Note: the PDK is modified. The flow below ran on IHP SG13G2 with a modified .lib file, in which the cells' delays, pin capacitances and power were randomly rescaled. The results are therefore not those of the original IHP SG13G2. The other PDK files (.lef, .gds, wire RC) are unchanged.

<file path="src/rtl/mem_arbiter.sv">
`default_nettype none
// ============================================================================
// Module      : mem_arbiter
// Description : Arbitrates N_REQ NTT-core requesters onto a single downstream
//               memory port. Three-state issue FSM (IDLE/ISSUE/GRANT) with a
//               one-grant mask window, an owner FIFO that routes in-order read
//               returns back to the requesting core, and a sticky error flag
//               for unsolicited returns.
//               Optional macro MEM_ARB_FIXED_PRIO_EN selects fixed priority
//               (lowest index wins) instead of round-robin.
// Revision    : 1.0 - initial release
// ============================================================================
module mem_arbiter #(
    parameter int unsigned N_REQ    = 4,
    parameter int unsigned OT_DEPTH = 4
) (
    input  logic                 clk,
    input  logic                 rst_n,
    input  logic [N_REQ-1:0]     c_req,
    input  logic [N_REQ-1:0]     c_we,
    input  logic [N_REQ*64-1:0]  c_addr,
    input  logic [N_REQ*64-1:0]  c_wdata,
    output logic [N_REQ-1:0]     c_gnt,
    output logic [N_REQ-1:0]     c_valid,
    output logic [63:0]          c_rdata,
    output logic                 m_req,
    output logic                 m_we,
    output logic [63:0]          m_addr,
    output logic [63:0]          m_wdata,
    input  logic                 m_gnt,
    input  logic                 m_valid,
    input  logic [63:0]          m_rdata,
    output logic                 rsp_err
);

    localparam int unsigned IDX_W = (N_REQ > 1) ? $clog2(N_REQ) : 1;
    localparam int unsigned PTR_W = (OT_DEPTH > 1) ? $clog2(OT_DEPTH) : 1;
    localparam int unsigned CNT_W = PTR_W + 1;

    typedef enum logic [1:0] {
        IDLE  = 2'd0,
        ISSUE = 2'd1,
        GRANT = 2'd2
    } state_t;

    state_t             state_q, state_d;
    logic [IDX_W-1:0]   winner_q, winner_d;
    logic [IDX_W-1:0]   last_q, last_d;
    logic               mask_q, mask_d;
    logic               m_req_q, m_req_d;
    logic               m_we_q, m_we_d;
    logic [63:0]        m_addr_q, m_addr_d;
    logic [63:0]        m_wdata_q, m_wdata_d;
    logic [N_REQ-1:0]   c_gnt_q, c_gnt_d;

    logic [IDX_W-1:0]   fifo_q [OT_DEPTH];
    logic [PTR_W-1:0]   wr_ptr_q, rd_ptr_q;
    logic [CNT_W-1:0]   count_q;
    logic [N_REQ-1:0]   c_valid_q;
    logic [63:0]        c_rdata_q;
    logic               rsp_err_q;

    logic               w_full;
    logic [N_REQ-1:0]   w_mask;
    logic [N_REQ-1:0]   w_elig;
    logic               w_found;
    logic [IDX_W-1:0]   w_pick;
    logic               w_push;
    logic               w_pop;

    // Eligibility: masked last winner right after GRANT, reads blocked when FIFO is full
    assign w_full = (count_q == CNT_W'(OT_DEPTH));
    assign w_mask = mask_q ? (N_REQ'(1) << winner_q) : '0;
    assign w_elig = c_req & ~w_mask & (c_we | {N_REQ{~w_full}});

    // Winner selection among eligible requesters
    always_comb begin
        logic [IDX_W:0] cand;
        w_found = 1'b0;
        w_pick  = '0;
        cand    = '0;
`ifdef MEM_ARB_FIXED_PRIO_EN
        for (int k = N_REQ - 1; k >= 0; k--) begin
            if (w_elig[k]) begin
                w_found = 1'b1;
                w_pick  = IDX_W'(k);
            end
        end
`else
        // Search starts one past the last winner, wrapping at N_REQ
        for (int k = 0; k < N_REQ; k++) begin
            cand = {1'b0, last_q} + (IDX_W+1)'(1) + (IDX_W+1)'(k);
            if (cand >= (IDX_W+1)'(N_REQ)) begin
                cand = cand - (IDX_W+1)'(N_REQ);
            end
            if (!w_found && w_elig[cand[IDX_W-1:0]]) begin
                w_found = 1'b1;
                w_pick  = cand[IDX_W-1:0];
            end
        end
`endif
    end

    // FSM next-state and registered-output next values
    always_comb begin
        state_d   = state_q;
        winner_d  = winner_q;
        last_d    = last_q;
        mask_d    = (state_q == GRANT);
        m_req_d   = m_req_q;
        m_we_d    = m_we_q;
        m_addr_d  = m_addr_q;
        m_wdata_d = m_wdata_q;
        c_gnt_d   = '0;
        w_push    = 1'b0;
        case (state_q)
            IDLE: begin
                if (w_found) begin
                    winner_d  = w_pick;
                    m_req_d   = 1'b1;
                    m_we_d    = c_we[w_pick];
                    m_addr_d  = c_addr[w_pick*64 +: 64];
                    m_wdata_d = c_wdata[w_pick*64 +: 64];
                    state_d   = ISSUE;
                end
            end
            ISSUE: begin
                if (m_gnt) begin
                    m_req_d = 1'b0;
                    c_gnt_d = N_REQ'(1) << winner_q;
                    last_d  = winner_q;
                    w_push  = ~m_we_q;
                    state_d = GRANT;
                end
            end
            GRANT: begin
                state_d = IDLE;
            end
            default: begin
                state_d = IDLE;
                m_req_d = 1'b0;
            end
        endcase
    end

    // FSM and downstream request registers
    always_ff @(posedge clk or negedge rst_n) begin
        if (!rst_n) begin
            state_q   <= IDLE;
            winner_q  <= '0;
            last_q    <= IDX_W'(N_REQ - 1);
            mask_q    <= 1'b0;
            m_req_q   <= 1'b0;
            m_we_q    <= 1'b0;
            m_addr_q  <= '0;
            m_wdata_q <= '0;
            c_gnt_q   <= '0;
        end else begin
            state_q   <= state_d;
            winner_q  <= winner_d;
            last_q    <= last_d;
            mask_q    <= mask_d;
            m_req_q   <= m_req_d;
            m_we_q    <= m_we_d;
            m_addr_q  <= m_addr_d;
            m_wdata_q <= m_wdata_d;
            c_gnt_q   <= c_gnt_d;
        end
    end

    // A return only pops when an owner is recorded; otherwise it is an error
    assign w_pop = m_valid && (count_q != '0);

    // Owner FIFO and read-return path, independent of the issue FSM
    always_ff @(posedge clk or negedge rst_n) begin
        if (!rst_n) begin
            for (int i = 0; i < OT_DEPTH; i++) begin
                fifo_q[i] <= '0;
            end
            wr_ptr_q  <= '0;
            rd_ptr_q  <= '0;
            count_q   <= '0;
            c_valid_q <= '0;
            c_rdata_q <= '0;
            rsp_err_q <= 1'b0;
        end else begin
            if (w_push) begin
                fifo_q[wr_ptr_q] <= winner_q;
                wr_ptr_q         <= wr_ptr_q + PTR_W'(1);
            end
            if (w_pop) begin
                rd_ptr_q  <= rd_ptr_q + PTR_W'(1);
                c_valid_q <= N_REQ'(1) << fifo_q[rd_ptr_q];
                c_rdata_q <= m_rdata;
            end else begin
                c_valid_q <= '0;
            end
            count_q <= count_q + CNT_W'(w_push) - CNT_W'(w_pop);
            if (m_valid && (count_q == '0)) begin
                rsp_err_q <= 1'b1;
            end
        end
    end

    assign c_gnt   = c_gnt_q;
    assign c_valid = c_valid_q;
    assign c_rdata = c_rdata_q;
    assign m_req   = m_req_q;
    assign m_we    = m_we_q;
    assign m_addr  = m_addr_q;
    assign m_wdata = m_wdata_q;
    assign rsp_err = rsp_err_q;

endmodule
`default_nettype wire

</file>
<file path="config.mk">
export PLATFORM = ihp-sg13g2
export DESIGN_NAME = mem_arbiter
export DESIGN_NICKNAME = d
export VERILOG_FILES = /design/src/rtl/mem_arbiter.sv
export SDC_FILE = /design/constraint.sdc
export NUM_CORES = 1
export LEC_CHECK = 0
export BUFFER_PORTS_ARGS = -buffer_cell sg13g2_buf_4
export CAP_MARGIN = 0
export CORE_UTILIZATION = 30
export CTS_CLUSTER_SIZE = 6
export DETAILED_ROUTE_END_ITERATION = 7
export LIB_FILES = /design/modified/sg13g2_stdcell_typ_1p20V_25C.lib
export PLACE_DENSITY = 0.59
export RECOVER_POWER = 25
export SYNTH_ARGS = -nofsm -noshare
export SYNTH_HDL_FRONTEND = slang
export SYNTH_SLANG_ARGS = --single-unit
</file>
<file path="constraint.sdc">
create_clock -name clk -period 10.2 [get_ports clk]
set_clock_uncertainty 0.2 [all_clocks]
set_input_delay 2.04 -clock clk [delete_from_list [all_inputs] [get_ports clk]]
set_output_delay 2.04 -clock clk [all_outputs]
set_load 0.02 [all_outputs]
</file>
<file path="ihp-sg13g2_excerpts/config.mk">
# From ihp-sg13g2/config.mk (excerpt)
# The design's config.mk overrides what is set with ?=.
export DONT_USE_CELLS += \
sg13g2_lgcp_1 \
sg13g2_sighold \
sg13g2_slgcp_1 \
sg13g2_dfrbp_2
export CORE_MARGIN ?= 17.5
export PLACE_DENSITY ?= 0.65
export MIN_ROUTING_LAYER    ?= Metal2
export MAX_ROUTING_LAYER    ?= Metal5
</file>
<file path="ihp-sg13g2_excerpts/tech.lef">
# From ihp-sg13g2/lef/sg13g2_tech.lef (excerpt)
LAYER Metal1
  TYPE ROUTING ;
  DIRECTION HORIZONTAL ;
  PITCH 0.42 ;
  WIDTH 0.16 ;
END Metal1
LAYER Metal2
  TYPE ROUTING ;
  DIRECTION VERTICAL ;
  PITCH 0.48 ;
  WIDTH 0.20 ;
END Metal2
LAYER Metal3
  TYPE ROUTING ;
  DIRECTION HORIZONTAL ;
  PITCH 0.42 ;
  WIDTH 0.20 ;
END Metal3
LAYER Metal4
  TYPE ROUTING ;
  DIRECTION VERTICAL ;
  PITCH 0.48 ;
  WIDTH 0.20 ;
END Metal4
LAYER Metal5
  TYPE ROUTING ;
  DIRECTION HORIZONTAL ;
  PITCH 0.42 ;
  WIDTH 0.20 ;
END Metal5
# From ihp-sg13g2/lef/sg13g2_stdcell.lef (excerpt)
SITE CoreSite
  CLASS CORE ;
  SIZE 0.48 BY 3.78 ;
END CoreSite
</file>
<file path="ihp-sg13g2_excerpts/setRC.tcl">
# From ihp-sg13g2/setRC.tcl (excerpt)
# Resistance in kohm and capacitance in pF, per um of wire. Final timing uses extracted values instead.
set_layer_rc -layer Metal2 -resistance 2.53519E-03 -capacitance 1.69121E-04
set_layer_rc -layer Metal3 -resistance 1.54329E-03 -capacitance 1.82832E-04
set_layer_rc -layer Metal4 -resistance 6.31424E-04 -capacitance 1.66454E-04
set_layer_rc -layer Metal5 -resistance 6.84051E-04 -capacitance 8.57431E-05
set_wire_rc -signal -resistance 2.07259E-03 -capacitance 1.73072E-04
set_wire_rc -clock -resistance 2.48603E-03 -capacitance 1.44812E-04
</file>
<file path="ihp-sg13g2_excerpts/modified/cells.lib">
/* modified .lib: these are not the original PDK's values */
/* Excerpt of the modified library that the flow read. It holds, for a selection of cell families,
   the type with the most instances after synthesis of the first run. It also covers part of the
   worst setup path after layout of the first run. Some of that path's arcs have their delay table,
   with only the index points near the path's slews and loads. Of an arc's conditions, only those
   that set its delay on the path are kept. Further tables are examples, with their first few index
   points only. Everything else is left out. */
/* /design/modified/sg13g2_stdcell_typ_1p20V_25C.lib (modified) */
library (sg13g2_stdcell_typ_1p20V_25C) {
  delay_model : table_lookup;
  capacitive_load_unit (1,pf);
  leakage_power_unit : "1pW";
  time_unit : "1ns";
  voltage_unit : "1V";
  nom_voltage : 1.2;
  power_lut_template (POWER_7x7ds1) {
    variable_1 : input_transition_time;
    variable_2 : total_output_net_capacitance;
  }
  lu_table_template (TIMING_DELAY_7x7ds1) {
    variable_1 : input_net_transition;
    variable_2 : total_output_net_capacitance;
  }
  power_lut_template (passive_POWER_7x1ds1) {
    variable_1 : input_transition_time;
  }
  cell (sg13g2_a21o_1) {
    area : 12.7008;
    pin (X) {
      direction : "output";
      function : "((A1*A2)+B1)";
      timing () {
        related_pin : "A1";
        timing_sense : positive_unate;
        timing_type : combinational;
        when : "!B1";
        cell_fall (TIMING_DELAY_7x7ds1) {
          index_1 ("0.174, 0.3294");
          index_2 ("0.001, 0.0234, 0.039");
          values ( \
            "0.211584, 0.310041, 0.363916", \
            "0.255168, 0.359075, 0.413642" \
          );
        }
      }
    }
    pin (A1) {
      direction : "input";
      capacitance : 0.00263605;
      rise_capacitance : 0.00262868;
      fall_capacitance : 0.00264343;
    }
    pin (A2) {
      direction : "input";
      capacitance : 0.00272312;
      rise_capacitance : 0.00276585;
      fall_capacitance : 0.00268038;
    }
    pin (B1) {
      direction : "input";
      capacitance : 0.00255268;
      rise_capacitance : 0.00261508;
      fall_capacitance : 0.00249029;
    }
  }
  cell (sg13g2_a21oi_1) {
    area : 9.072;
    cell_leakage_power : 90.4368;
    pin (Y) {
      direction : "output";
      function : "!((A1*A2)+B1)";
      timing () {
        related_pin : "A2";
        timing_sense : negative_unate;
        timing_type : combinational;
        cell_fall (TIMING_DELAY_7x7ds1) {
          index_1 ("0.174, 0.3294");
          index_2 ("0.001, 0.0234");
          values ( \
            "0.136269, 0.309805", \
            "0.175501, 0.389273" \
          );
        }
      }
    }
    pin (A1) {
      direction : "input";
      capacitance : 0.0029235;
      rise_capacitance : 0.00289634;
      fall_capacitance : 0.00295066;
    }
    pin (A2) {
      direction : "input";
      capacitance : 0.00295801;
      rise_capacitance : 0.00300295;
      fall_capacitance : 0.00291307;
    }
    pin (B1) {
      direction : "input";
      capacitance : 0.00279194;
      rise_capacitance : 0.00286034;
      fall_capacitance : 0.00272356;
    }
  }
  cell (sg13g2_a221oi_1) {
    area : 14.5152;
    pin (Y) {
      direction : "output";
      function : "!((A1*A2)+(B1*B2)+C1)";
      timing () {
        related_pin : "A2";
        timing_sense : negative_unate;
        timing_type : combinational;
        when : "(A1 * B1 * !B2 * !C1)";
        cell_rise (TIMING_DELAY_7x7ds1) {
          index_1 ("0.0186, 0.0966, 0.174");
          index_2 ("0.0234, 0.039, 0.0648, 0.108");
          values ( \
            "0.474236, 0.678708, 1.01639, 1.58128", \
            "0.521206, 0.725988, 1.06448, 1.62963", \
            "0.556101, 0.761208, 1.09973, 1.66536" \
          );
        }
      }
    }
    pin (A1) {
      direction : "input";
      capacitance : 0.00287755;
      rise_capacitance : 0.00285301;
      fall_capacitance : 0.00290209;
    }
    pin (A2) {
      direction : "input";
      capacitance : 0.0029124;
      rise_capacitance : 0.00295924;
      fall_capacitance : 0.00286556;
    }
    pin (B1) {
      direction : "input";
      capacitance : 0.00283679;
      rise_capacitance : 0.00282872;
      fall_capacitance : 0.00284486;
    }
    pin (B2) {
      direction : "input";
      capacitance : 0.00292997;
      rise_capacitance : 0.00299269;
      fall_capacitance : 0.00286726;
    }
    pin (C1) {
      direction : "input";
      capacitance : 0.00277022;
      rise_capacitance : 0.00284537;
      fall_capacitance : 0.00269508;
    }
  }
  cell (sg13g2_and3_1) {
    area : 12.7008;
    cell_leakage_power : 89.4638;
    pin (X) {
      direction : "output";
      function : "(A*B*C)";
      timing () {
        related_pin : "A";
        timing_sense : positive_unate;
        timing_type : combinational;
        cell_rise (TIMING_DELAY_7x7ds1) {
          index_1 ("0.0186, 0.0966");
          index_2 ("0.001, 0.0234, 0.039");
          values ( \
            "0.0988904, 0.182059, 0.230418", \
            "0.13387, 0.2176, 0.266276" \
          );
        }
      }
      internal_power () {
        related_pin : "C";
        rise_power (POWER_7x7ds1) {
          index_1 ("0.0186, 0.0966");
          index_2 ("0.001, 0.0234");
          values ( \
            "0.0131317, 0.0136014", \
            "0.0128475, 0.0133198" \
          );
        }
      }
    }
    pin (A) {
      direction : "input";
      capacitance : 0.00306822;
      rise_capacitance : 0.00305961;
      fall_capacitance : 0.00307682;
    }
    pin (B) {
      direction : "input";
      capacitance : 0.00304244;
      rise_capacitance : 0.0030934;
      fall_capacitance : 0.00299147;
    }
    pin (C) {
      direction : "input";
      capacitance : 0.0030522;
      rise_capacitance : 0.0031177;
      fall_capacitance : 0.0029867;
    }
  }
  cell (sg13g2_buf_8) {
    area : 23.5872;
    cell_leakage_power : 429.468;
    pin (X) {
      direction : "output";
      function : "A";
    }
    pin (A) {
      direction : "input";
      capacitance : 0.0116495;
      rise_capacitance : 0.011844;
      fall_capacitance : 0.0114549;
    }
  }
  cell (sg13g2_dfrbpq_1) {
    area : 48.9888;
    cell_leakage_power : 290.994;
    pin (Q) {
      direction : "output";
      function : "IQ";
      timing () {
        related_pin : "CLK";
        timing_sense : non_unate;
        timing_type : rising_edge;
        cell_rise (TIMING_DELAY_7x7ds1) {
          index_1 ("0.0186, 0.0966");
          index_2 ("0.001, 0.0234");
          values ( \
            "0.281362, 0.398801", \
            "0.348989, 0.467464" \
          );
        }
      }
    }
    pin (CLK) {
      direction : "input";
      capacitance : 0.00296356;
      rise_capacitance : 0.0031772;
      fall_capacitance : 0.0027143;
      internal_power () {
        rise_power (passive_POWER_7x1ds1) {
          index_1 ("0.0186, 0.0966");
          values ( \
            "0.0122619, 0.0118332" \
          );
        }
      }
    }
    pin (D) {
      direction : "input";
      capacitance : 0.00151899;
      rise_capacitance : 0.0015082;
      fall_capacitance : 0.0015298;
    }
    pin (RESET_B) {
      direction : "input";
      capacitance : 0.00544273;
      rise_capacitance : 0.00545335;
      fall_capacitance : 0.00543387;
    }
    ff (IQ,IQN) {
      clear : "RESET_B'";
      clocked_on : "CLK";
      next_state : "D";
    }
  }
  cell (sg13g2_dlygate4sd2_1) {
    area : 14.5152;
    pin (X) {
      direction : "output";
      function : "A";
      timing () {
        related_pin : "A";
        timing_sense : positive_unate;
        timing_type : combinational;
        cell_fall (TIMING_DELAY_7x7ds1) {
          index_1 ("0.0186, 0.0966");
          index_2 ("0.001, 0.0234, 0.039");
          values ( \
            "0.367568, 0.487966, 0.557005", \
            "0.447773, 0.568249, 0.6373" \
          );
        }
      }
    }
    pin (A) {
      direction : "input";
      capacitance : 0.0020164;
      rise_capacitance : 0.001996;
      fall_capacitance : 0.00203682;
    }
  }
  cell (sg13g2_inv_1) {
    area : 5.4432;
    cell_leakage_power : 31.5016;
    pin (Y) {
      direction : "output";
      function : "!(A)";
      timing () {
        related_pin : "A";
        timing_sense : negative_unate;
        timing_type : combinational;
        cell_rise (TIMING_DELAY_7x7ds1) {
          index_1 ("0.0186, 0.0966, 0.174");
          index_2 ("0.001, 0.0234");
          values ( \
            "0.0398955, 0.1647", \
            "0.0772768, 0.247115", \
            "0.095951, 0.312398" \
          );
        }
      }
    }
    pin (A) {
      direction : "input";
      capacitance : 0.0029248;
      rise_capacitance : 0.00297758;
      fall_capacitance : 0.00287202;
    }
  }
  cell (sg13g2_mux2_1) {
    area : 18.144;
    cell_leakage_power : 177.364;
    pin (X) {
      direction : "output";
      function : "(!S*A0)+(S*A1)";
      timing () {
        related_pin : "A0";
        timing_sense : positive_unate;
        timing_type : combinational;
        cell_rise (TIMING_DELAY_7x7ds1) {
          index_1 ("0.0186, 0.0966");
          index_2 ("0.001, 0.0234, 0.039");
          values ( \
            "0.101091, 0.191455, 0.248255", \
            "0.146533, 0.237323, 0.294246" \
          );
        }
      }
    }
    pin (A0) {
      direction : "input";
      capacitance : 0.00272494;
      rise_capacitance : 0.00276655;
      fall_capacitance : 0.00268332;
    }
    pin (A1) {
      direction : "input";
      capacitance : 0.00282692;
      rise_capacitance : 0.00286836;
      fall_capacitance : 0.00278547;
    }
    pin (S) {
      direction : "input";
      capacitance : 0.0049493;
      rise_capacitance : 0.00499466;
      fall_capacitance : 0.00490395;
    }
  }
  cell (sg13g2_nand2_1) {
    area : 7.2576;
    cell_leakage_power : 56.0595;
    pin (Y) {
      direction : "output";
      function : "!(A*B)";
    }
    pin (A) {
      direction : "input";
      capacitance : 0.0031168;
      rise_capacitance : 0.00316185;
      fall_capacitance : 0.00307176;
    }
    pin (B) {
      direction : "input";
      capacitance : 0.00321637;
      rise_capacitance : 0.00334371;
      fall_capacitance : 0.00308902;
    }
  }
  cell (sg13g2_nand3_1) {
    area : 9.072;
    pin (Y) {
      direction : "output";
      function : "!(A*B*C)";
      timing () {
        related_pin : "B";
        timing_sense : negative_unate;
        timing_type : combinational;
        cell_fall (TIMING_DELAY_7x7ds1) {
          index_1 ("0.0186, 0.0966, 0.174");
          index_2 ("0.001, 0.0234, 0.039");
          values ( \
            "0.0671766, 0.23769, 0.354871", \
            "0.0999191, 0.281062, 0.398834", \
            "0.12151, 0.32081, 0.440638" \
          );
        }
      }
    }
    pin (A) {
      direction : "input";
      capacitance : 0.00311015;
      rise_capacitance : 0.003149;
      fall_capacitance : 0.0030713;
    }
    pin (B) {
      direction : "input";
      capacitance : 0.00325025;
      rise_capacitance : 0.0033641;
      fall_capacitance : 0.0031364;
    }
    pin (C) {
      direction : "input";
      capacitance : 0.0032175;
      rise_capacitance : 0.00334827;
      fall_capacitance : 0.00308674;
    }
  }
  cell (sg13g2_nor2_1) {
    area : 7.2576;
    cell_leakage_power : 40.6325;
    pin (Y) {
      direction : "output";
      function : "!(A+B)";
      timing () {
        related_pin : "A";
        timing_sense : negative_unate;
        timing_type : combinational;
        cell_rise (TIMING_DELAY_7x7ds1) {
          index_1 ("0.0186, 0.0966");
          index_2 ("0.001, 0.0234");
          values ( \
            "0.0574686, 0.236896", \
            "0.0898865, 0.279535" \
          );
        }
      }
    }
    pin (A) {
      direction : "input";
      capacitance : 0.00392248;
      rise_capacitance : 0.00388571;
      fall_capacitance : 0.00395924;
    }
    pin (B) {
      direction : "input";
      capacitance : 0.00376559;
      rise_capacitance : 0.00386067;
      fall_capacitance : 0.00367049;
    }
  }
  cell (sg13g2_o21ai_1) {
    area : 9.072;
    cell_leakage_power : 45.5904;
    pin (Y) {
      direction : "output";
      function : "!((A1+A2)*B1)";
      timing () {
        related_pin : "A2";
        timing_sense : negative_unate;
        timing_type : combinational;
        cell_rise (TIMING_DELAY_7x7ds1) {
          index_1 ("0.0966, 0.174");
          index_2 ("0.001, 0.0234");
          values ( \
            "0.14591, 0.418307", \
            "0.18018, 0.47608" \
          );
        }
      }
      internal_power () {
        related_pin : "B1";
        rise_power (POWER_7x7ds1) {
          index_1 ("0.0186, 0.0966");
          index_2 ("0.001, 0.0234");
          values ( \
            "0.0027273, 0.00355435", \
            "0.00248032, 0.00317425" \
          );
        }
      }
    }
    pin (A1) {
      direction : "input";
      capacitance : 0.00414701;
      rise_capacitance : 0.00426094;
      fall_capacitance : 0.00403307;
    }
    pin (A2) {
      direction : "input";
      capacitance : 0.00410894;
      rise_capacitance : 0.00433887;
      fall_capacitance : 0.003879;
    }
    pin (B1) {
      direction : "input";
      capacitance : 0.00394784;
      rise_capacitance : 0.00405853;
      fall_capacitance : 0.00383716;
    }
  }
  cell (sg13g2_or2_1) {
    area : 9.072;
    cell_leakage_power : 47.1069;
    pin (X) {
      direction : "output";
      function : "(A+B)";
      timing () {
        related_pin : "A";
        timing_sense : positive_unate;
        timing_type : combinational;
        cell_rise (TIMING_DELAY_7x7ds1) {
          index_1 ("0.0186, 0.0966, 0.174");
          index_2 ("0.001, 0.0234");
          values ( \
            "0.0772224, 0.167607", \
            "0.128137, 0.219238", \
            "0.160971, 0.253264" \
          );
        }
      }
    }
    pin (A) {
      direction : "input";
      capacitance : 0.00251812;
      rise_capacitance : 0.00250849;
      fall_capacitance : 0.00252775;
    }
    pin (B) {
      direction : "input";
      capacitance : 0.00234306;
      rise_capacitance : 0.00239594;
      fall_capacitance : 0.00229018;
    }
  }
  cell (sg13g2_xnor2_1) {
    area : 14.5152;
    cell_leakage_power : 97.3835;
    pin (Y) {
      direction : "output";
      function : "!(A^B)";
      timing () {
        related_pin : "A";
        timing_sense : non_unate;
        timing_type : combinational;
        cell_rise (TIMING_DELAY_7x7ds1) {
          index_1 ("0.0186, 0.0966");
          index_2 ("0.001, 0.0234, 0.039");
          values ( \
            "0.0777864, 0.266573, 0.395176", \
            "0.117171, 0.312574, 0.441697" \
          );
        }
      }
    }
    pin (A) {
      direction : "input";
      capacitance : 0.00590288;
      rise_capacitance : 0.00593773;
      fall_capacitance : 0.00586803;
    }
    pin (B) {
      direction : "input";
      capacitance : 0.00534273;
      rise_capacitance : 0.00536509;
      fall_capacitance : 0.00532036;
    }
  }
}
</file>
Results with the modified .lib:
Cells and area after synthesis of the first run, for the excerpt's cell types --
Cells by type:
- o21ai_1 | number 266, area of all instances 2413.2 um^2
- dfrbpq_1 | number 225, area of all instances 11022.5 um^2
- inv_1 | number 216, area of all instances 1175.7 um^2
- a21oi_1 | number 215, area of all instances 1950.5 um^2
- and3_1 | number 210, area of all instances 2667.2 um^2
- nand2_1 | number 112, area of all instances 812.9 um^2
- nand3_1 | number 108, area of all instances 979.8 um^2
- mux2_1 | number 70, area of all instances 1270.1 um^2
- buf_8 | number 68, area of all instances 1603.9 um^2
- a21o_1 | number 57, area of all instances 723.9 um^2
- a221oi_1 | number 29, area of all instances 420.9 um^2
- nor2_1 | number 29, area of all instances 210.5 um^2
- xnor2_1 | number 6, area of all instances 87.1 um^2
- or2_1 | number 1, area of all instances 9.1 um^2
- types not in the excerpt (18) | number 145, area of all instances 1836.1 um^2
- total | number 1757, area of all instances 27183.3 um^2

Slew, load and delay along the final worst setup path of the first run --
Loads are pin plus wire capacitance. Wire resistance can move a delay away from a plain table lookup.
Launch: path kind input to register, arrival at the input port 2.0400 ns
Arcs:
- dlygate4sd2_1 | timing arc A to X, edge in and out fall to fall, wire delay to the input 0.0001 ns, input transition 0.0001 ns, fanout 1, load 0.0043 pF, cell delay 0.3661 ns, arrival at the output 2.4062 ns
- inv_1 | timing arc A to Y, edge in and out fall to rise, wire delay to the input 0.0000 ns, input transition 0.0552 ns, fanout 3, load 0.0137 pF, cell delay 0.1401 ns, arrival at the output 2.5464 ns
- nand3_1 | timing arc B to Y, edge in and out rise to fall, wire delay to the input 0.0002 ns, input transition 0.1316 ns, fanout 4, load 0.0191 pF, cell delay 0.2624 ns, arrival at the output 2.8089 ns
- a21o_1 | timing arc A1 to X, edge in and out fall to fall, wire delay to the input 0.0002 ns, input transition 0.2849 ns, fanout 1, load 0.0064 pF, cell delay 0.2675 ns, arrival at the output 3.0766 ns
- a221oi_1 | timing arc A2 to Y, edge in and out fall to rise, wire delay to the input 0.0001 ns, input transition 0.0643 ns, fanout 4, load 0.0590 pF, cell delay 0.9673 ns, arrival at the output 4.0440 ns
- buf_2 | timing arc A to X, edge in and out rise to rise, wire delay to the input 0.0017 ns, input transition 1.1562 ns, fanout 6, load 0.0687 pF, cell delay 0.7461 ns, arrival at the output 4.7918 ns
- buf_1 | timing arc A to X, edge in and out rise to rise, wire delay to the input 0.0018 ns, input transition 0.3077 ns, fanout 7, load 0.0293 pF, cell delay 0.4161 ns, arrival at the output 5.2097 ns
- buf_1 | timing arc A to X, edge in and out rise to rise, wire delay to the input 0.0005 ns, input transition 0.2456 ns, fanout 8, load 0.0325 pF, cell delay 0.4088 ns, arrival at the output 5.6190 ns
- buf_1 | timing arc A to X, edge in and out rise to rise, wire delay to the input 0.0002 ns, input transition 0.2694 ns, fanout 8, load 0.0331 pF, cell delay 0.4217 ns, arrival at the output 6.0409 ns
- buf_1 | timing arc A to X, edge in and out rise to rise, wire delay to the input 0.0003 ns, input transition 0.2745 ns, fanout 8, load 0.0359 pF, cell delay 0.4387 ns, arrival at the output 6.4799 ns
- a21oi_1 | timing arc A2 to Y, edge in and out rise to fall, wire delay to the input 0.0005 ns, input transition 0.2961 ns, fanout 1, load 0.0080 pF, cell delay 0.2311 ns, arrival at the output 6.7114 ns
- o21ai_1 | timing arc A2 to Y, edge in and out fall to rise, wire delay to the input 0.0001 ns, input transition 0.1606 ns, fanout 1, load 0.0050 pF, cell delay 0.2264 ns, arrival at the output 6.9380 ns
- nand3_1 | timing arc B to Y, edge in and out rise to fall, wire delay to the input 0.0000 ns, input transition 0.1722 ns, fanout 1, load 0.0046 pF, cell delay 0.1530 ns, arrival at the output 7.0910 ns
End of the path: arrival time 7.0911 ns, data required time 10.4292 ns, slack 3.3381 ns

Results with the modified .lib:
==> run_summary.xml, run 1 <==
<?xml version="1.0" encoding="UTF-8"?>
<metrics>
  <group name="clock_tree">
    <metric name="cts_setup_buffers" unit="">0</metric>
    <metric name="cts.hold.buffers_added" unit="">0</metric>
    <metric name="cts_root_buffer" unit="">sg13g2_buf_16</metric>
    <metric name="clock_latency" unit="ns">0.67</metric>
    <metric name="cts.htree.levels" unit="">3</metric>
    <metric name="ctsLongestPathBuffers" unit="">3</metric>
    <metric name="clock_tree_from_tritoncts" unit="">done</metric>
    <metric name="clock_sink_count" unit="">225</metric>
    <metric name="worst_setup_hold_path_clk_slew" unit="ns">0.05</metric>
    <metric name="postCtsResizedCells" unit="">0</metric>
    <metric name="numCtsBuffers" unit="">47</metric>
  </group>
  <group name="setup_path">
    <metric name="critical_path_cell_count" unit="">13</metric>
    <metric name="reg2reg_from" unit="">winner_q[0]$_DFFE_PN0P_</metric>
    <metric name="critPathBufInv" unit="">7</metric>
    <metric name="end_kind" unit="">flip-flop</metric>
    <metric name="worstPathMaxFanout" unit="">8</metric>
    <metric name="worstReg2RegEnd" unit="">m_addr[38]$_DFFE_PN0P_</metric>
    <metric name="timing.critical_path.cells" unit="">dlygate4sd2_1 &gt; inv_1 &gt; nand3_1 &gt; a21o_1 &gt; a221oi_1 &gt; buf_2 &gt; buf_1 &gt; buf_1 &gt; buf_1 &gt; buf_1 &gt; a21oi_1 &gt; o21ai_1 &gt; nand3_1</metric>
    <metric name="critical-path-max-stage-delay" unit="ns">0.97</metric>
    <metric name="critical_path_required" unit="ns">10.43</metric>
    <metric name="startpoint_type" unit="">input pin</metric>
    <metric name="critical_path_class" unit="">input pin to flip-flop</metric>
    <metric name="critPathMostFrequentCell" unit="">sg13g2_buf_1</metric>
    <metric name="worst_path_max_delay_cell" unit="">sg13g2_a221oi_1</metric>
    <metric name="path_delay_family" unit="">buffers and inverters</metric>
    <metric name="data_arrival_time_of_the_critical_path" unit="ns">7.09</metric>
    <metric name="ff2ff_path_depth" unit="">13</metric>
    <metric name="ff2ff_setup_slack" unit="ns">3.97</metric>
  </group>
  <group name="timing">
    <metric name="min_period_over_period" unit="%">67.27</metric>
    <metric name="finalSetupViolCount" unit="">0</metric>
    <metric name="relSlewSlack" unit="%">53.89</metric>
    <metric name="final_max_slew_viol_count" unit="">0</metric>
    <metric name="post-route-min-period" unit="ns">6.862</metric>
    <metric name="finalHoldViolCount" unit="">0</metric>
    <metric name="maxClockFrequency" unit="MHz">145.7</metric>
    <metric name="rsz0062_at_grt" unit="">no</metric>
    <metric name="pins_over_their_fanout_limit" unit="">0</metric>
    <metric name="timing.hold.ws" unit="ns">0.3389</metric>
    <metric name="max_slew.worst_pin.slew" unit="ns">1.156</metric>
    <metric name="aggregate_negative_setup_slack" unit="ns">0</metric>
  </group>
  <group name="detailed_routing">
    <metric name="avgViaCountPerCell" unit="">5.932</metric>
    <metric name="wl_per_cell" unit="um">36.97</metric>
    <metric name="metal4_wirelength" unit="mm">2.560</metric>
    <metric name="drt-initial-drc-count" unit="">945</metric>
    <metric name="metal2Wirelength" unit="mm">45.34</metric>
    <metric name="drt-total-wl" unit="mm">99.89</metric>
    <metric name="antenna_left" unit="">0</metric>
    <metric name="detailroute.via_count" unit="">16029</metric>
    <metric name="dr_wl_metal3" unit="mm">51.92</metric>
    <metric name="drcViolationCount" unit="">0</metric>
    <metric name="detail_route.first_pass.iterations" unit="">4</metric>
  </group>
  <group name="hold_path">
    <metric name="timing.hold.worst.class" unit="">flip-flop to flip-flop</metric>
    <metric name="holdCritStartpoint" unit="">m_addr[33]$_DFFE_PN0P_</metric>
    <metric name="min_delay_worst_endpoint" unit="">m_addr[33]$_DFFE_PN0P_</metric>
    <metric name="hold-path-cell-count" unit="">2</metric>
  </group>
  <group name="global_routing">
    <metric name="grt_busiest_layer" unit="">Metal2</metric>
    <metric name="grt_start_max_net_pins" unit="">9</metric>
    <metric name="antenna_violations_before_repair" unit="">0</metric>
    <metric name="grt_util_metal4" unit="%">0.3676</metric>
    <metric name="track_usage" unit="%">11.15</metric>
    <metric name="grt_first_pass_wirelength" unit="mm">139.6</metric>
    <metric name="routing_usage_on_metal3" unit="%">20.59</metric>
    <metric name="globalRoute.totalOverflow" unit="">0</metric>
    <metric name="vias_in_the_first_global_route" unit="">17075</metric>
    <metric name="grt_util_metal2" unit="%">23.83</metric>
  </group>
  <group name="power">
    <metric name="leakagePower" unit="nW">2369</metric>
    <metric name="power.share.combinational" unit="%">42.3</metric>
    <metric name="power.switching" unit="mW">1.828</metric>
    <metric name="pwr-share-clk" unit="%">20.1</metric>
    <metric name="power.switching_fraction" unit="%">33.19</metric>
    <metric name="power.share.sequential" unit="%">37.6</metric>
    <metric name="power_per_cell_area" unit="nW/um^2">138.8</metric>
    <metric name="worst_ir_drop_vdd" unit="mV">2.074</metric>
    <metric name="power_report.internal_total" unit="mW">3.677</metric>
  </group>
  <group name="floorplan">
    <metric name="std_cell_rows" unit="">79</metric>
    <metric name="num_tap_cells" unit="">0</metric>
    <metric name="core_box_area" unit="um^2">89730</metric>
    <metric name="floorplan.initialDensity" unit="%">30.29</metric>
    <metric name="ios" unit="">791</metric>
    <metric name="die_y" unit="um">336.0</metric>
    <metric name="die-width" unit="um">336.0</metric>
    <metric name="floorplan_die_area" unit="um^2">112900</metric>
  </group>
  <group name="finish">
    <metric name="fraction_of_final_layout_cells_sized_beyond_drive_strength_1" unit="%">30.13</metric>
    <metric name="finish.net_count" unit="">3289</metric>
    <metric name="flow.area_growth_from_synthesis" unit="%">46.00</metric>
    <metric name="diodes" unit="">0</metric>
  </group>
  <group name="run_status">
    <metric name="result_of_the_run" unit="">complete, no violations</metric>
  </group>
  <group name="yosys">
    <metric name="yosys_warnings" unit="">1</metric>
    <metric name="synth_sequential_area_ratio" unit="%">40.55</metric>
    <metric name="count_of_mapped_cells_out_of_synthesis" unit="">1757</metric>
    <metric name="synth_ff_type" unit="">sg13g2_dfrbpq_1</metric>
    <metric name="synth.distinct_cells" unit="">32</metric>
    <metric name="synth.ff_latch_count" unit="">225</metric>
    <metric name="post_synth_instance_area" unit="um^2">27180</metric>
    <metric name="synth_area_per_cell" unit="um^2">15.47</metric>
    <metric name="synth.net_count" unit="">2345</metric>
  </group>
  <group name="job">
    <metric name="timing.max_cap.violations" unit="">0</metric>
  </group>
  <group name="place">
    <metric name="gp_routability_congestion" unit="">0.6424</metric>
    <metric name="place.port_buffers" unit="">790</metric>
    <metric name="dpl.hpwl" unit="mm">86.43</metric>
  </group>
</metrics>
## synthesized netlist by cell type (all sizes together), types with 6 or more instances
cell	count	area (um^2)
inv	217	1183
xnor2	6	87.09
and3	210	2667
nor2	31	232.2
o21ai	266	2413
a21o	57	723.9
nand2	113	823.7
dfrbpq	225	11020
buf	174	2983
a221oi	29	420.9
and2	7	63.50
a21oi	216	1965
mux2	70	1270
nand3	108	979.8
nor3	10	90.72
## worst min-delay path, stage by stage, from the launching register on
cell             delay (ns)
sg13g2_dfrbpq_1        0.34
sg13g2_nand2_1         0.06
sg13g2_nand3_1         0.07
## layout by cell type (no fill, tap or decap), drive strengths merged
| master | instances |
|---|---|
| buf | 1115 |
| o21ai | 266 |
| dfrbpq | 225 |
| inv | 218 |
| a21oi | 216 |
| and3 | 210 |
| nand2 | 113 |
| nand3 | 108 |
| mux2 | 70 |
| a21o | 57 |
| nor2 | 31 |
| a221oi | 29 |
| nor3 | 10 |
| and2 | 7 |
| xnor2 | 6 |
| nand3b | 4 |
| nor2b | 4 |
| dlygate4sd2 | 3 |
| xor2 | 2 |
| mux4 | 2 |
| a22oi | 2 |
| nor4 | 2 |
| nand2b | 1 |
| or2 | 1 |
## power groups by stage
stage,Clock (mW),Sequential (mW),Combinational [mW]
3_5_place_dp,0,2.09,2.36
5_1_grt,1.15,2.10,2.53
4_1_cts,1.11,2.08,2.36
2_1_floorplan,0,2.21,1.48
6_report,1.11,2.07,2.33
3_3_place_gp,0,2.08,2.34
## worst max path at each step
| stage | start | endpoint | slack, ns |
|---|---|---|---|
| floorplan | c_we[1] | m_addr[17]$_DFFE_PN0P_ | 5.43 |
| finish | c_we[3] | m_addr[38]$_DFFE_PN0P_ | 3.34 |
| global route | c_we[3] | m_addr[14]$_DFFE_PN0P_ | 2.88 |
| CTS | c_we[3] | m_addr[38]$_DFFE_PN0P_ | 3.59 |
| detailed placement | c_we[3] | m_addr[14]$_DFFE_PN0P_ | 2.84 |
| global placement | c_we[1] | m_addr[39]$_DFFE_PN0P_ | 2.89 |
## state kept, by name, summed over array words and instances (netlist names)
register and cells:
c_rdata 64, m_addr 64, m_wdata 64, fifo_q 8
c_gnt 4, c_valid 4, count_q 3, last_q 2
rd_ptr_q 2, state_q 2, winner_q 2, wr_ptr_q 2
m_req 1, m_we 1, mask_q 1, rsp_err 1
## cell families (layout without fill, tap and decap cells)
kind of cell / Yosys count / in the layout / share of synthesized area (%)
AND/OR/NAND/NOR: 491 / 491 / 18.35
AO/OA/AOI/OAI: 570 / 570 / 20.40
buffers and inverters: 391 / 1336 / 15.33
multiplexers: 72 / 72 / 4.953
XOR/XNOR: 8 / 8 / 0.4272
flip-flops: 225 / 225 / 40.55
## metal layers
layer / part of all wire, % / vias to the layer above
Metal1: - / 8087
Metal3: 52 / 333
Metal4: 2.6 / 8
Metal5: 0.066 / -
Metal2: 45 / 7601
## stage by stage
step / setup slack, ns / cell area [um^2] / cells / power (mW) / util (%)
floorplan: 5.427 / 27180 / 1757 / 3.693 / -
global placement: 2.893 / 37720 / 2652 / 4.423 / 42.04
detailed placement: 2.838 / 37720 / 2652 / 4.454 / 42.04
CTS: 3.595 / 39960 / 2702 / 5.557 / 44.53
global route: 2.881 / 39690 / 2702 / 5.787 / 44.23
finish: 3.338 / 39690 / 2702 / 5.507 / 44.23
## area by class of cell
type	instances	area, um^2
multi-input combinational	1141	11990
clock buffer	49	2223
clock inverter	1	10.89
timing repair buffer	1069	13260
inverter	217	1183
fill	5443	50040
sequential	225	11020
(Power assumes the default switching activity.)
==> run 2: changes to the inputs <==
PLACE_DENSITY = 0.61   (was 0.59)
clock period = 6 ns   (was 10.2 ns; I/O delays follow)
Results with the modified .lib:
==> run_summary.xml, run 2 (synthesis gave the netlist of run 1 again) <==
<?xml version="1.0" encoding="UTF-8"?>
<metrics>
  <group name="run_status">
    <metric name="result_of_the_run" unit="">complete, no violations</metric>
  </group>
  <group name="finish">
    <metric name="diodes" unit="">0</metric>
    <metric name="finish.net_count" unit="">3318</metric>
    <metric name="nFillCells" unit="">5413</metric>
    <metric name="fraction_of_final_layout_cells_sized_beyond_drive_strength_1" unit="%">32.04</metric>
    <metric name="mostFrequentLayoutCells" unit="">sg13g2_buf_4, sg13g2_buf_1, sg13g2_o21ai_1, sg13g2_dfrbpq_1, sg13g2_inv_1</metric>
    <metric name="flow.area_growth_from_synthesis" unit="%">48.20</metric>
    <metric name="most_common_cell_after_layout_fill_and_taps_aside" unit="">sg13g2_buf_4</metric>
  </group>
  <group name="setup_path">
    <metric name="startpoint_type" unit="">flip-flop</metric>
    <metric name="end_kind" unit="">flip-flop</metric>
    <metric name="critical_path_class" unit="">flip-flop to flip-flop</metric>
    <metric name="worstPathMaxFanout" unit="">8</metric>
    <metric name="ff2ff_path_depth" unit="">15</metric>
    <metric name="ff2ff_setup_slack" unit="ns">0.51</metric>
    <metric name="critical_path_required" unit="ns">6.24</metric>
    <metric name="worstReg2RegEnd" unit="">m_wdata[24]$_DFFE_PN0P_</metric>
    <metric name="timing.critical_path.from" unit="">winner_q[0]$_DFFE_PN0P_</metric>
    <metric name="reg2reg_from" unit="">winner_q[0]$_DFFE_PN0P_</metric>
    <metric name="data_arrival_time_of_the_critical_path" unit="ns">5.73</metric>
  </group>
  <group name="detailed_routing">
    <metric name="antenna_left" unit="">0</metric>
    <metric name="dr_wl_metal3" unit="mm">52.16</metric>
    <metric name="avgViaCountPerCell" unit="">5.979</metric>
    <metric name="metal4_wirelength" unit="mm">3.413</metric>
    <metric name="detail_route.first_pass.iterations" unit="">4</metric>
    <metric name="metal2Wirelength" unit="mm">44.79</metric>
    <metric name="drt-initial-drc-count" unit="">1062</metric>
    <metric name="drcViolationCount" unit="">0</metric>
    <metric name="wl_per_cell" unit="um">36.76</metric>
    <metric name="detailroute.via_count" unit="">16330</metric>
    <metric name="drt-total-wl" unit="mm">100.4</metric>
  </group>
  <group name="hold_path">
    <metric name="hold-path-cell-count" unit="">1</metric>
    <metric name="holdCritStartpoint" unit="">rsp_err$_DFFE_PN0P_</metric>
    <metric name="timing.hold.worst.class" unit="">flip-flop to flip-flop</metric>
    <metric name="min_delay_worst_endpoint" unit="">rsp_err$_DFFE_PN0P_</metric>
  </group>
  <group name="timing">
    <metric name="min_period_over_period" unit="%">91.42</metric>
    <metric name="maxClockFrequency" unit="MHz">182.3</metric>
    <metric name="rsz0062_at_grt" unit="">no</metric>
    <metric name="relSlewSlack" unit="%">73.14</metric>
    <metric name="post-route-min-period" unit="ns">5.485</metric>
    <metric name="finalHoldViolCount" unit="">0</metric>
    <metric name="final_max_slew_viol_count" unit="">0</metric>
    <metric name="max_slew.worst_pin.slew" unit="ns">0.6736</metric>
    <metric name="aggregate_negative_setup_slack" unit="ns">0</metric>
    <metric name="pins_over_their_fanout_limit" unit="">0</metric>
    <metric name="finalSetupViolCount" unit="">0</metric>
    <metric name="timing.hold.ws" unit="ns">0.3322</metric>
  </group>
  <group name="job">
    <metric name="timing.max_cap.violations" unit="">0</metric>
  </group>
  <group name="global_routing">
    <metric name="vias_in_the_first_global_route" unit="">17259</metric>
    <metric name="track_usage" unit="%">11.17</metric>
    <metric name="globalRoute.totalOverflow" unit="">0</metric>
    <metric name="grt_first_pass_wirelength" unit="mm">139.7</metric>
    <metric name="grt_start_max_net_pins" unit="">9</metric>
    <metric name="antenna_violations_before_repair" unit="">0</metric>
  </group>
  <group name="clock_tree">
    <metric name="cts_setup_buffers" unit="">0</metric>
    <metric name="cts_root_buffer" unit="">sg13g2_buf_16</metric>
    <metric name="ctsLongestPathBuffers" unit="">3</metric>
    <metric name="cts.htree.levels" unit="">3</metric>
    <metric name="clock_latency" unit="ns">0.68</metric>
    <metric name="numCtsBuffers" unit="">47</metric>
    <metric name="clock_tree_from_tritoncts" unit="">done</metric>
    <metric name="postCtsResizedCells" unit="">0</metric>
    <metric name="cts.hold.buffers_added" unit="">0</metric>
    <metric name="worst_setup_hold_path_clk_slew" unit="ns">0.05</metric>
    <metric name="clock_sink_count" unit="">225</metric>
  </group>
  <group name="floorplan">
    <metric name="die_y" unit="um">336.0</metric>
    <metric name="core_box_area" unit="um^2">89730</metric>
    <metric name="floorplan_die_area" unit="um^2">112900</metric>
    <metric name="std_cell_rows" unit="">79</metric>
    <metric name="num_tap_cells" unit="">0</metric>
    <metric name="floorplan.initialDensity" unit="%">30.29</metric>
    <metric name="die-width" unit="um">336.0</metric>
    <metric name="ios" unit="">791</metric>
  </group>
  <group name="place">
    <metric name="gp_routability_congestion" unit="">0.6292</metric>
    <metric name="dpl.hpwl" unit="mm">86.15</metric>
    <metric name="place.port_buffers" unit="">790</metric>
  </group>
  <group name="power">
    <metric name="worst_ir_drop_vdd" unit="mV">4.799</metric>
    <metric name="power_per_cell_area" unit="nW/um^2">235.8</metric>
    <metric name="leakagePower" unit="nW">2347</metric>
  </group>
</metrics>
run 2: final cells by class:
type | instances | area, um^2 | share of cell area, %
Sequential cell | 225 | 11020 | 27.36
Clock inverter | 1 | 10.89 | 0.02702
Multi-Input combinational cell | 1141 | 12000 | 29.78
Timing Repair Buffer | 1098 | 13850 | 34.38
Inverter | 217 | 1183 | 2.937
Clock buffer | 49 | 2223 | 5.517
run 2: metal layers:
metal / global-route usage (%) / vias to the layer above / part of all wire [%]
Metal4: 0.4539 / 8 / 3.4
Metal5: 0 / - / 0.031
Metal2: 24.01 / 7713 / 45
Metal3: 20.44 / 449 / 52
Metal1: - / 8160 / -
run 2: worst max-delay path by stage:
stage | endpoint | slack [ns]
global route | m_wdata[24]$_DFFE_PN0P_ | 0.02
floorplan | m_addr[17]$_DFFE_PN0P_ | 2.07
global placement | m_wdata[40]$_DFFE_PN0P_ | 0.79
finish | m_wdata[24]$_DFFE_PN0P_ | 0.51
detailed placement | m_wdata[24]$_DFFE_PN0P_ | 0.27
CTS | m_wdata[24]$_DFFE_PN0P_ | 0.52
run 2: through the flow:
| step | area [um^2] | worst slack [ns] | util [%] | power, mW | std cells |
|---|---|---|---|---|---|
| after floorplan | 27180 | 2.067 | - | 6.279 | 1757 |
| after global placement | 38040 | 0.7875 | 42.39 | 7.578 | 2677 |
| after detailed placement | 38070 | 0.2686 | 42.43 | 7.633 | 2681 |
| after CTS | 40300 | 0.5164 | 44.91 | 9.521 | 2731 |
| after global routing | 40290 | 0.01954 | 44.90 | 9.965 | 2731 |
| final | 40290 | 0.5147 | 44.90 | 9.501 | 2731 |
run 2: critical path, stage by stage, from the launching register on:
cell and delay [ns]:
sg13g2_dfrbpq_1 0.41, sg13g2_buf_1 0.43, sg13g2_inv_2 0.31, sg13g2_a21oi_1 0.32, sg13g2_a22oi_1 0.19, sg13g2_a221oi_1 0.61
sg13g2_buf_2 0.65, sg13g2_buf_8 0.36, sg13g2_buf_8 0.20, sg13g2_buf_1 0.27, sg13g2_buf_2 0.29, sg13g2_buf_1 0.35
sg13g2_buf_1 0.29, sg13g2_and3_1 0.17, sg13g2_o21ai_1 0.12, sg13g2_nand3_1 0.10
run 2: power by group:
group	internal [mW]	switching, mW
clock network	1.25	0.630
registers	3.24	0.297
logic	1.88	2.21
==> run 3: changes to the inputs <==
PLACE_DENSITY = 0.59   (was 0.61)
SLEW_MARGIN = 20   (was not set)
clock period = 6.2 ns   (was 6 ns; I/O delays follow)
Results with the modified .lib:
==> run_summary.xml, run 3 (synthesis gave the netlist of run 1 again) <==
<?xml version="1.0" encoding="UTF-8"?>
<metrics>
  <group name="run_status">
    <metric name="result_of_the_run" unit="">complete, no violations</metric>
  </group>
  <group name="clock_tree">
    <metric name="cts.hold.buffers_added" unit="">0</metric>
    <metric name="cts_setup_buffers" unit="">0</metric>
    <metric name="clock_latency" unit="ns">0.67</metric>
    <metric name="postCtsResizedCells" unit="">0</metric>
    <metric name="worst_setup_hold_path_clk_slew" unit="ns">0.05</metric>
    <metric name="cts_root_buffer" unit="">sg13g2_buf_16</metric>
    <metric name="numCtsBuffers" unit="">47</metric>
    <metric name="clock_sink_count" unit="">225</metric>
    <metric name="cts.htree.levels" unit="">3</metric>
    <metric name="ctsLongestPathBuffers" unit="">3</metric>
    <metric name="clock_tree_from_tritoncts" unit="">done</metric>
  </group>
  <group name="finish">
    <metric name="flow.area_growth_from_synthesis" unit="%">48.17</metric>
    <metric name="diodes" unit="">0</metric>
    <metric name="fraction_of_final_layout_cells_sized_beyond_drive_strength_1" unit="%">31.55</metric>
    <metric name="mostFrequentLayoutCells" unit="">sg13g2_buf_4, sg13g2_buf_1, sg13g2_o21ai_1, sg13g2_dfrbpq_1, sg13g2_inv_1</metric>
    <metric name="nFillCells" unit="">5394</metric>
    <metric name="layoutNonFillerInstCount" unit="">2732</metric>
    <metric name="most_common_cell_after_layout_fill_and_taps_aside" unit="">sg13g2_buf_4</metric>
    <metric name="finish.net_count" unit="">3319</metric>
  </group>
  <group name="timing">
    <metric name="relSlewSlack" unit="%">72.56</metric>
    <metric name="max_slew.worst_pin.slew" unit="ns">0.6881</metric>
    <metric name="rsz0062_at_grt" unit="">no</metric>
    <metric name="final_max_slew_viol_count" unit="">0</metric>
    <metric name="pins_over_their_fanout_limit" unit="">0</metric>
    <metric name="aggregate_negative_setup_slack" unit="ns">0</metric>
    <metric name="maxClockFrequency" unit="MHz">196.2</metric>
    <metric name="finalHoldViolCount" unit="">0</metric>
    <metric name="finalSetupViolCount" unit="">0</metric>
    <metric name="post-route-min-period" unit="ns">5.096</metric>
    <metric name="min_period_over_period" unit="%">82.19</metric>
  </group>
  <group name="detailed_routing">
    <metric name="drt-total-wl" unit="mm">99.93</metric>
    <metric name="drcViolationCount" unit="">0</metric>
    <metric name="antenna_left" unit="">0</metric>
    <metric name="wl_per_cell" unit="um">36.58</metric>
    <metric name="detailroute.via_count" unit="">16125</metric>
    <metric name="drt-initial-drc-count" unit="">1005</metric>
    <metric name="detail_route.first_pass.iterations" unit="">5</metric>
    <metric name="avgViaCountPerCell" unit="">5.902</metric>
  </group>
  <group name="power">
    <metric name="leakagePower" unit="nW">2350</metric>
    <metric name="power" unit="mW">9.177</metric>
    <metric name="worst_ir_drop_vdd" unit="mV">2.997</metric>
    <metric name="power_per_cell_area" unit="nW/um^2">227.9</metric>
  </group>
  <group name="setup_path">
    <metric name="critical_path_required" unit="ns">6.42</metric>
    <metric name="path_delay_family" unit="">buffers and inverters</metric>
    <metric name="critPathMostFrequentCell" unit="">sg13g2_buf_1</metric>
    <metric name="worst_path_max_delay_cell" unit="">sg13g2_buf_2</metric>
    <metric name="worstPathMaxFanout" unit="">8</metric>
    <metric name="critical-path-max-stage-delay" unit="ns">0.51</metric>
    <metric name="data_arrival_time_of_the_critical_path" unit="ns">5.32</metric>
    <metric name="startpoint_type" unit="">flip-flop</metric>
    <metric name="critPathBufInv" unit="">7</metric>
    <metric name="critical_path_class" unit="">flip-flop to flip-flop</metric>
    <metric name="timing.critical_path.cells" unit="">buf_1 &gt; nand3b_1 &gt; and2_1 &gt; a221oi_1 &gt; o21ai_1 &gt; buf_8 &gt; buf_8 &gt; buf_1 &gt; buf_2 &gt; buf_1 &gt; buf_1 &gt; a21oi_1 &gt; o21ai_1 &gt; nand3_1</metric>
    <metric name="end_kind" unit="">flip-flop</metric>
  </group>
  <group name="floorplan">
    <metric name="ios" unit="">791</metric>
    <metric name="floorplan.initialDensity" unit="%">30.29</metric>
    <metric name="std_cell_rows" unit="">79</metric>
    <metric name="die-width" unit="um">336.0</metric>
    <metric name="num_tap_cells" unit="">0</metric>
    <metric name="floorplan_die_area" unit="um^2">112900</metric>
    <metric name="core_box_area" unit="um^2">89730</metric>
    <metric name="die_y" unit="um">336.0</metric>
  </group>
  <group name="global_routing">
    <metric name="grt_busiest_layer" unit="">Metal2</metric>
    <metric name="antenna_violations_before_repair" unit="">0</metric>
    <metric name="vias_in_the_first_global_route" unit="">17080</metric>
    <metric name="grt_util_metal2" unit="%">24.16</metric>
    <metric name="grt_start_max_net_pins" unit="">9</metric>
    <metric name="routing_usage_on_metal3" unit="%">20.36</metric>
    <metric name="grt_util_metal4" unit="%">0.2963</metric>
    <metric name="globalRoute.totalOverflow" unit="">0</metric>
    <metric name="grt_first_pass_wirelength" unit="mm">139.9</metric>
    <metric name="track_usage" unit="%">11.14</metric>
  </group>
  <group name="job">
    <metric name="timing.max_cap.violations" unit="">0</metric>
  </group>
  <group name="place">
    <metric name="gp_routability_congestion" unit="">0.6584</metric>
    <metric name="dp.cells" unit="">2682</metric>
    <metric name="dpl.hpwl" unit="mm">86.84</metric>
    <metric name="place.port_buffers" unit="">790</metric>
  </group>
  <group name="hold_path">
    <metric name="timing.hold.worst.class" unit="">flip-flop to flip-flop</metric>
  </group>
</metrics>
==> run 3: cell types whose count changed in the layout (fill, tap and decap cells not counted) <==
cell | previous run | this run
sg13g2_buf_4 | 789 | 788
sg13g2_buf_1 | 279 | 293
sg13g2_buf_2 | 23 | 10
sg13g2_buf_8 | 7 | 8
==> run 3: layout make-up <==
type	count	area, um^2	share of cell area (%)
Timing Repair Buffer	1099	13840	34.37
Multi-Input combinational cell	1141	12000	29.78
Sequential cell	225	11020	27.37
Clock buffer	49	2223	5.518
Inverter	217	1183	2.937
Clock inverter	1	10.89	0.02703
==> run 3: routing by layer <==
layer / wire, um / up-vias
Metal1: - / 8162
Metal2: 45100 / 7508
Metal3: 51430 / 449
Metal4: 3317 / 6
Metal5: 80 / -
==> run 3: path summary, 6_finish.rpt <==
kind	slack [ns]	endpoint	cells past startpoint	startpoint
max	1.10	m_addr[6]$_DFFE_PN0P_	14	winner_q[0]$_DFFE_PN0P_
min	0.34	rsp_err$_DFFE_PN0P_	1	rsp_err$_DFFE_PN0P_
max reg2reg	1.10	m_addr[6]$_DFFE_PN0P_	14	winner_q[0]$_DFFE_PN0P_
min reg2reg	0.34	rsp_err$_DFFE_PN0P_	1	rsp_err$_DFFE_PN0P_
max in group asynchronous	2.49	c_rdata[48]$_DFFE_PN0P_	4	rst_n
min in group asynchronous	1.38	m_addr[39]$_DFFE_PN0P_	1	rst_n
==> run 3: report_power, final <==
part / internal [mW] / total, mW / switching (mW)
sequential: 3.13 / 3.43 / 0.292
clock: 1.21 / 1.82 / 0.609
combinational: 1.81 / 3.93 / 2.12
==> run 3: through the flow <==
step	utilization, %	worst slack, ns	hold slack, ns	instance area [um^2]
after CTS	44.91	0.9644	0.3413	40300
after floorplan	-	2.227	0.2832	27180
after detailed placement	42.42	0.5265	0.3188	38060
final	44.89	1.104	0.3427	40280
after global routing	44.89	0.5199	0.3640	40280
after global placement	42.39	0.8561	0.3116	38030
